**src/rtl/retirer.sv**
```systemverilog
// -----------------------------------------------------------------------------
// retirer -- writeback stage of the five-stage pipeline.
//
// Accepts one completed instruction per cycle from the memory accessor,
// extracts and sign/zero-extends load data, and drives the register-file
// write port one cycle after the transfer. A misaligned load halts the core
// (sticky trap, only reset recovers). Also keeps 64-bit cycle and
// retired-instruction counters.
//
// Handshake: a transfer happens on a rising edge where accessor_valid and
// writeback_ready are both 1. writeback_ready depends only on state (1 in
// RUN, 0 in HALT), never on accessor_valid. Accessor inputs are sampled only
// on a transfer edge.
//
// Ports:
//   clk, reset            clock, synchronous active-high reset
//   accessor_valid        accessor presents a completed instruction
//   writeback_ready       retirer can accept this cycle
//   accessor_rd           destination register index
//   accessor_rd_data      ALU/CSR result for non-load instructions
//   accessor_is_l*        load type flags (priority lw > lh > lhu > lb > lbu)
//   accessor_mem_offset   low two bits of the load address
//   accessor_mem_rdata    aligned memory word returned for the load
//   wen/waddr/wdata       register-file write port (registered)
//   fwd_valid/rd/data     decoder bypass, identical to the write port
//   retire_valid          one pulse per retired instruction (including x0)
//   trap                  sticky misaligned-load halt
//   cycle_count           cycles since reset
//   retire_count          instructions retired since reset
//   dbg_state             current FSM state (0 = RUN, 1 = HALT)
// -----------------------------------------------------------------------------
module retirer (
  input  logic        clk,
  input  logic        reset,
  input  logic        accessor_valid,
  output logic        writeback_ready,
  input  logic [4:0]  accessor_rd,
  input  logic [31:0] accessor_rd_data,
  input  logic        accessor_is_lb,
  input  logic        accessor_is_lbu,
  input  logic        accessor_is_lh,
  input  logic        accessor_is_lhu,
  input  logic        accessor_is_lw,
  input  logic [1:0]  accessor_mem_offset,
  input  logic [31:0] accessor_mem_rdata,
  output logic        wen,
  output logic [4:0]  waddr,
  output logic [31:0] wdata,
  output logic        fwd_valid,
  output logic [4:0]  fwd_rd,
  output logic [31:0] fwd_data,
  output logic        retire_valid,
  output logic        trap,
  output logic [63:0] cycle_count,
  output logic [63:0] retire_count,
  output logic        dbg_state
);

  typedef enum logic {
    RUN  = 1'b0,
    HALT = 1'b1
  } state_e;

  state_e      state_q, state_d;
  logic        wen_q, wen_d;
  logic [4:0]  waddr_q, waddr_d;
  logic [31:0] wdata_q, wdata_d;
  logic        retire_valid_q, retire_valid_d;
  logic [63:0] cycle_q, cycle_d;
  logic [63:0] retire_q, retire_d;

  logic        xfer;
  logic        misaligned;
  logic [31:0] result;
  logic [7:0]  sel_byte;
  logic [15:0] sel_half;

  assign sel_byte = accessor_mem_rdata[8*accessor_mem_offset +: 8];
  assign sel_half = accessor_mem_rdata[16*accessor_mem_offset[1] +: 16];

  // Load decode: the highest-priority flag alone decides both the result and
  // whether the access is misaligned.
  always_comb begin
    result     = accessor_rd_data;
    misaligned = 1'b0;
    if (accessor_is_lw) begin
      result     = accessor_mem_rdata;
      misaligned = (accessor_mem_offset != 2'd0);
    end else if (accessor_is_lh) begin
      result     = {{16{sel_half[15]}}, sel_half};
      misaligned = accessor_mem_offset[0];
    end else if (accessor_is_lhu) begin
      result     = {16'd0, sel_half};
      misaligned = accessor_mem_offset[0];
    end else if (accessor_is_lb) begin
      result     = {{24{sel_byte[7]}}, sel_byte};
    end else if (accessor_is_lbu) begin
      result     = {24'd0, sel_byte};
    end
  end

  assign writeback_ready = (state_q == RUN);
  assign xfer            = accessor_valid && writeback_ready;

  always_comb begin
    state_d        = state_q;
    wen_d          = 1'b0;
    waddr_d        = waddr_q;
    wdata_d        = wdata_q;
    retire_valid_d = 1'b0;
    cycle_d        = cycle_q + 64'd1;
    retire_d       = retire_q;
    if (xfer) begin
      if (misaligned) begin
        state_d = HALT;
      end else begin
        // rd = x0 still retires and updates waddr/wdata, but never writes.
        wen_d          = (accessor_rd != 5'd0);
        waddr_d        = accessor_rd;
        wdata_d        = result;
        retire_valid_d = 1'b1;
        retire_d       = retire_q + 64'd1;
      end
    end
  end

  always_ff @(posedge clk) begin
    if (reset) begin
      state_q        <= RUN;
      wen_q          <= 1'b0;
      waddr_q        <= 5'd0;
      wdata_q        <= 32'd0;
      retire_valid_q <= 1'b0;
      cycle_q        <= 64'd0;
      retire_q       <= 64'd0;
    end else begin
      state_q        <= state_d;
      wen_q          <= wen_d;
      waddr_q        <= waddr_d;
      wdata_q        <= wdata_d;
      retire_valid_q <= retire_valid_d;
      cycle_q        <= cycle_d;
      retire_q       <= retire_d;
    end
  end

  assign wen          = wen_q;
  assign waddr        = waddr_q;
  assign wdata        = wdata_q;
  assign fwd_valid    = wen_q;
  assign fwd_rd       = waddr_q;
  assign fwd_data     = wdata_q;
  assign retire_valid = retire_valid_q;
  assign trap         = (state_q == HALT);
  assign cycle_count  = cycle_q;
  assign retire_count = retire_q;
  assign dbg_state    = state_q;

endmodule

```
**config.mk**
```make
export PLATFORM = asap7
export DESIGN_NAME = retirer
export DESIGN_NICKNAME = d
export VERILOG_FILES = /design/src/rtl/retirer.sv
export SDC_FILE = /design/constraint.sdc
export NUM_CORES = 1
export LEC_CHECK = 0
export ABC_AREA = 1
export BUFFER_PORTS_ARGS = -buffer_cell BUFx2_ASAP7_75t_R
export CAP_MARGIN = 20
export CORE_ASPECT_RATIO = 1.25
export CORE_UTILIZATION = 35
export CORNER = TC
export CTS_CLUSTER_SIZE = 40
export DETAILED_ROUTE_END_ITERATION = 10
export PLACE_DENSITY = 0.6
export SKIP_LAST_GASP = 1
export SLEW_MARGIN = 30
export SYNTH_ARGS = -nofsm -noshare
export SYNTH_HDL_FRONTEND = slang
export SYNTH_SLANG_ARGS = --single-unit
```
**constraint.sdc**
```tcl
# times in ps, capacitances in fF
create_clock -name clk -period 740 [get_ports clk]
set_input_delay 148 -clock clk [delete_from_list [all_inputs] [get_ports clk]]
set_output_delay 148 -clock clk [all_outputs]
set_load 3 [all_outputs]
```
# [Yosys cells after proc, flatten, opt, wreduce, memory -nomap -nowiden]
# Index checks and enable logic that the tools add are counted.
[word_totals] register_bits=168 in_bits=79 out_inout_bits=208 elab_cells=30
[op_classes] add_sub_neg=2 n_shift=2 mux=9 bitwise=3 n_reduce_logical=7
[op_table] cell="$mux 32" count=5
[op_table] cell="$add 64x1->64 const B" count=2
[op_table] cell="$shiftx 32x6->16" count=1
[op_table] cell="$shiftx 32x6->8" count=1
[op_table] cell="$reduce_bool 5->1" count=1
[op_table] cell="$mux 1" count=4
[op_table] cell="$reduce_and 2->1" count=2
[op_table] cell="$not 1->1" count=3
[op_table] cell="$reduce_or 3->1" count=1
[op_table] cell="$reduce_bool 2->1" count=1
[op_table] cell="$reduce_or 2->1" count=1
[op_table] cell="$logic_and 1x1->1" count=1

# [Logic depth before layout (Yosys ltp)]
# Gate-level depths: netlist of run 1.
[logic_depth] depth_word=6 ltp_mapped=10 mapped_depth_nobuf=9

# [Worst setup path before layout of run 1]
# No wires, ideal clock.
[synth_timing] path_kind="input to register" startpoint="input accessor_is_lh" endpoint="register retire_q[37] (netlist: retire_count[37])" setup_time_ps=21.5 arrival_ps=322.7 required_time_ps=718.5 setup_slack_ps=395.8 cell_stages=8 path_buffers=3 path_cell_list="NOR2x1 > NAND2x2 > AOI21x1 > BUFx4f > BUFx3 > BUFx6f > OAI21x1 > AOI21x1"
[synth_between] elab_chain_cells=4
[synth_lines] item="from (decl)" line_no="41" rtl="input logic accessor_is_lh,"
[synth_lines] item="$mux 1" line_no="89" rtl="end else if (accessor_is_lh) begin"
[synth_lines] item="$mux 1" line_no="86" rtl="if (accessor_is_lw) begin"
[synth_lines] item="$not 1->1 (no line)"
[synth_lines] item="$reduce_and 2->1 (no line)"
[synth_lines] item="to (signal assigned)" line_no="143" rtl="retire_q <= retire_d;"
[synth_lines] item="to (decl)" line_no="70" rtl="logic [63:0] retire_q, retire_d;"
# Every way passes these cells.
# A chain may end at the register's enable or synchronous reset.

# [Worst setup path after layout of run 1]
[layout_timing] startpoint="input accessor_is_lw" endpoint="register retire_q[0] (netlist: retire_count[0])"
[layout_between] elab_chain_cells=3
[layout_lines] item="from (decl)" line_no="43" rtl="input logic accessor_is_lw,"
[layout_lines] item="$mux 1" line_no="86"
[layout_lines] item="$not 1->1 (no line)"
[layout_lines] item="$reduce_and 2->1 (no line)"
# Every way passes these cells.

==> results of run 1 <==
==> Yosys cell counts (4+ instances only) <==
cell type  number  area [um^2]
NOR2x1        307        26.86
INVx1         249        10.89
NAND2x1       241        21.08
DFFHQNx1      168        48.99
AOI21x1       130        15.16
AO21x1         90        7.873
BUFx2          76        5.540
OAI21x1        72        8.398
OA21x2         63        6.430
AND2x2         45        3.937
AND3x1         42        3.674
OR4x1          32        3.266
NAND2x2        22        3.208
OA211x2        20        2.333
NOR2x2         18        2.624
NAND3x1        14        2.245
INVx2          13       0.7582
BUFx3          12        1.050
NOR3x1          8        1.283
AO32x1          7       0.8165
AND2x4          6       0.8748
AND4x1          4       0.4082
BUFx6f          4       0.5832
INVx3           4       0.2916
OR3x1           4       0.3499
XOR2x2          4       0.6415
==> critical path, delay by kind of cell <==
family,cells,cell delay [ps]
AO/OA/AOI/OAI,2,109
AND/OR/NAND/NOR,2,33
buffers and inverters,4,201
==> how the worst max path moves through the flow <==
stage              startpoint          endpoint  cells after the start
2_1_floorplan  accessor_is_lh  retire_count[37]                      8
3_3_place_gp   accessor_is_lw      fwd_data[15]                      8
3_5_place_dp   accessor_is_lw      fwd_data[15]                      8
4_1_cts        accessor_is_lw      fwd_data[15]                      8
5_1_grt        accessor_is_lw   retire_count[0]                      8
6_report       accessor_is_lw   retire_count[0]                      8
==> power by group <==
group          internal [mW]  switching [mW]
Sequential             0.278         0.00341
Combinational         0.0356          0.0523
Clock                  0.226           0.129
Total                  0.539           0.184
==> cell type report <==
cell class | count | area [um^2] | area share, %
inverters | 266 | 11.98 | 5.686
repair buffers | 296 | 22.96 | 10.89
multi-input cells | 1137 | 112.7 | 53.46
well taps | 186 | 5.424 | 2.573
flip-flops and latches | 168 | 48.99 | 23.24
clock buffers | 26 | 7.669 | 3.638
clock inverters | 6 | 1.064 | 0.5049
==> state kept, by name, indices dropped and copies added (netlist names) <==
| signal | cells |
|---|---|
| cycle_count | 64 |
| fwd_data | 32 |
| fwd_rd | 5 |
| retire_valid | 1 |
| retire_count | 64 |
| fwd_valid | 1 |
| dbg_state | 1 |
==> through the flow <==
| stage | area [um^2] | util (%) | hold WS (ps) | total power, mW |
|---|---|---|---|---|
| detailed placement | 200.5 | 39.33 | 66.87 | 0.3761 |
| finish | 210.8 | 41.34 | 67.13 | 0.7241 |
| floorplan | 181.0 | - | 62.48 | 0.3563 |
| CTS | 209.3 | 41.05 | 67.47 | 0.7272 |
| global route | 210.8 | 41.34 | 69.48 | 0.7409 |
| global placement | 200.5 | 39.33 | 66.64 | 0.3759 |
==> cell families (layout without fill, tap and decap cells) <==
family                 Yosys count  count (layout)  synth area share (%)
AND/OR/NAND/NOR                750             750                 39.11
flip-flops                     168             168                 27.06
AO/OA/AOI/OAI                  383             383                 22.79
XOR/XNOR                         4               4                0.3544
buffers and inverters          360             594                 10.69
==> metal layers <==
metal,vias up,track usage [%]
M6,0,0
M2,7669,20.26
M7,-,0
M1,5652,-
M4,194,4.342
M5,4,2.653
M3,792,20.83
==> results_dict.tcl, run 1 <==
set metrics [dict create \
    yosysWarningCount 1 \
    start_util_pct 35.51 \
    drv_slew 0 \
    ioPinCount 287 \
    top_layer "M6" \
    outcome "complete, no violations" \
    post-place-cells 2049 \
    wl_m2_um 1809 \
    post-route-drc-count 0 \
    post-place-ws_ps 182.0 \
    cts_resized 0 \
    synth_area_um2 181.0 \
    setup_tns_ps 0 \
    cts-hold-fix-buffers 0 \
    synthesis.nets 1744 \
    cellPowerDensity_nw_per_um2 3435 \
    globalplace.congestion 0.6060 \
    setup_viol 0 \
    die_h_um 27.43 \
    nets 1965 \
    synthCells 1665 \
    start_kind "input pin" \
    hp-start "fwd_data[25]" \
    synth_cell_types 33 \
    layout_min_cycle_time_ps 486.9 \
    h-tree-depth 4 \
    viasPerCell 6.864 \
    cts_tree "built" \
    cts_setup_buffers 0 \
    grt_max_degree 101 \
    crit_chain "BUFx2 > INVx3 > NAND2x2 > AOI21x1 > INVx3 > BUFx3 > AO21x1 > NOR2x1" \
    finalCritPeriodShare_pct 65.79 \
    die_area_um2 612.7 \
    die_w_um 22.34 \
    dp_hpwl_um 4095 \
    dr_wl_m4_um 481 \
    r2r_start "dbg_state" \
    critical-path-max-stage-delay_ps 72 \
    coreArea_um2 509.8 \
    rsz0062_at_grt "no" \
    crit_path_max_fanout 42 \
    vdd_ir_drop_max_mv 1.815 \
    synth_ff_type "DFFHQNx1" \
    grt_overflow 0 \
    critPathMostFrequentCell "INVx3" \
    clock_sinks 168 \
    slowest_stage "INVx3" \
    drive_above_1_share_pct 27.96 \
    routed_wl_um 5013 \
    row_count 93 \
    cts.path.max_buffers 2 \
    drtPass1Iterations 4 \
    synth-seq-cells 168 \
    wl_per_cell_um 2.404 \
    drtIter0Drc 192 \
    wl_m3_um 2531 \
    worstPathRequired_ps 802 \
    r2r-end "retire_count[0]" \
    min_path_type "reg2reg" \
    r2r_slack_ps 339 \
    syn_to_final_growth_pct 16.44 \
    fmax_mhz 2054 \
    hold_end "fwd_data[25]" \
    tightest_slew_ps 189.8 \
    diodes 0 \
    instances_no_fill 2085 \
    end_kind "flip-flop" \
    layout_setup_ws_ps 253.1 \
    final_cell_mix "NOR2x1 (307), BUFx2 (285), INVx1 (248)" \
    clock_skew_ps 8.969 \
    postSynthAreaPerCell_um2 0.1087 \
    io_buffers 286 \
    async_flop_share_pct 0 \
    postRouteAntennaNets 0 \
    ff2ff_path_depth 6 \
    slew_headroom_pct 40.68 \
    yosysSeqAreaShare_pct 27.06 \
    clk_pin_slew_worst_paths_ps 15 \
    finalHoldViolCount 0 \
    track_usage_pct 9.905 \
    cts_buffers 17 \
    fillers 2761 \
    p_leak_nw 182.5 \
    final_common_cell "NOR2x1" \
    drv_cap 0 \
    clock_latency_ps 85 \
    grt_pass1_wl_um 7559 \
    grt_pass1_vias 13510 \
    num_vias 14310 \
    clockRootBuffer "BUFx8" \
    worst-setup-path-type "in2reg" \
    arrival_ps 548 \
    hold_depth 2 \
]
(Power assumes the default switching activity.)
==> run 2, diff against run 1 <==
- clock period: 740 -> 480 ps (I/O delays scaled with it)
==> run 2 against run 1 <==
Against the previous run: via count down 0.60%; die area stayed put; sequential share of layout area hardly changed; largest power group unchanged; highest routed layer is now M5.
==> results_dict.tcl, run 2 (same netlist as run 1, synthesis figures left out) <==
set metrics [dict create \
    arrival_ps 399 \
    top_usage_layer "M3" \
    rsz0062_at_grt "no" \
    drtPass1Iterations 4 \
    nets 1969 \
    wl_per_cell_um 2.403 \
    fillers 2747 \
    tightest_slew_ps 150.9 \
    clock_sinks 168 \
    clock_latency_ps 87 \
    drtIter0Drc 165 \
    post-place-ws_ps 78.02 \
    setup_tns_ps 0 \
    track_usage_pct 9.876 \
    r2r_slack_ps 146 \
    grtUsagem4_pct 4.198 \
    cts.path.max_buffers 2 \
    worstPathRequired_ps 545 \
    clk_pin_slew_worst_paths_ps 14 \
    start_kind "flip-flop" \
    coreArea_um2 509.8 \
    die_h_um 27.43 \
    num_vias 14230 \
    die_area_um2 612.7 \
    routed_wl_um 5019 \
    critical-path-max-stage-delay_ps 64 \
    crit_buf_inv 2 \
    end_kind "flip-flop" \
    crit_path_max_fanout 29 \
    slew_headroom_pct 52.83 \
    cts_setup_buffers 0 \
    m2_usage_pct 20.05 \
    viasPerCell 6.809 \
    post-route-drc-count 0 \
    worst-setup-path-type "reg2reg" \
    clock_skew_ps 13.23 \
    outcome "complete, no violations" \
    globalplace.congestion 0.6178 \
    cts-hold-fix-buffers 0 \
    layout_setup_ws_ps 146.2 \
    layout_min_cycle_time_ps 333.8 \
    dp_hpwl_um 4090 \
    cts_tree "built" \
    multi_input_area_um2 112.7 \
    grtUsagem3_pct 20.99 \
    io_buffers 286 \
    fmax_mhz 2996 \
    h-tree-depth 4 \
    drive_above_1_share_pct 28.11 \
    postRouteAntennaNets 0 \
    fin_util_pct 41.40 \
    finalHoldViolCount 0 \
    seq_area_um2 48.99 \
    cellPowerDensity_nw_per_um2 5526 \
    die_w_um 22.34 \
    grt_max_degree 103 \
    critPathMostFrequentCell "AOI21x1" \
    grt_pass1_wl_um 7536 \
    drv_slew 0 \
    setup_viol 0 \
    p_leak_nw 183.7 \
    ioPinCount 287 \
    slowest_stage "DFFHQNx1" \
    syn_to_final_growth_pct 16.59 \
    grt_overflow 0 \
    crit_family "buffers and inverters" \
    final_cell_mix "NOR2x1 (307), BUFx2 (285), INVx1 (248)" \
    drv_cap 0 \
    cts_resized 0 \
    clockRootBuffer "BUFx8" \
    final_common_cell "NOR2x1" \
    min_path_type "in2reg" \
    start_util_pct 35.51 \
    vdd_ir_drop_max_mv 2.761 \
    diodes 0 \
    finalCritPeriodShare_pct 69.54 \
    row_count 93 \
    crit_chain "NAND2x1 > AOI21x1 > INVx3 > BUFx3 > AO21x1 > AOI21x1" \
    cts_buffers 17 \
    grt_pass1_vias 13590 \
]
==> run 2: changes by cell type in the layout (fill, tap and decap cells not counted), sizes merged <==
cell	change
CKINVDC	-2
INV	+1
BUF	+5
==> run 2: per-layer routing <==
metal  wire length (um)  vias to the layer above  part of all wire, %
M1                    -                     5660                    -
M2                 1823                     7633                   36
M3                 2539                      753                   51
M4                  468                      179                  9.3
M5                  187                        0                  3.7
M6                    0                        0                    0
M7                    0                        -                    0
==> run 2: final cells by class <==
class	count	share of cell area [%]
Clock inverter	5	0.2487
Sequential cell	168	23.21
Timing Repair Buffer	300	10.80
Tap cell	186	2.570
Inverter	266	5.678
Clock buffer	27	4.103
Multi-Input combinational cell	1137	53.39
==> run 2: path summary, 6_finish.rpt <==
kind / startpoint / end / cells after the start
setup / recovery: dbg_state / retire_count[32] / 6
hold / removal: accessor_rd[3] / fwd_rd[3] / 2
setup reg to reg: dbg_state / retire_count[32] / 6
hold reg to reg: fwd_data[29] / fwd_data[29] / 2
==> run 2: stage by stage <==
| stage | instances | hold slack [ps] | total power [mW] | instance area, um^2 |
|---|---|---|---|---|
| detailed placement | 2055 | 66.43 | 0.5805 | 201.2 |
| global placement | 2055 | 66.65 | 0.5801 | 201.2 |
| finish | 2089 | 36.75 | 1.166 | 211.1 |
| CTS | 2087 | 29.20 | 1.171 | 210.4 |
| floorplan | 1665 | 62.48 | 0.5492 | 181.0 |
| global route | 2089 | 29.19 | 1.190 | 211.1 |
==> run 2: report_power, final <==
| part | leakage, nW | switching [mW] | total, mW | internal [mW] |
|---|---|---|---|---|
| sequential | 37.0 | 0.00513 | 0.433 | 0.428 |
| clock | 14.4 | 0.201 | 0.598 | 0.397 |
| combinational | 132 | 0.0808 | 0.135 | 0.0540 |
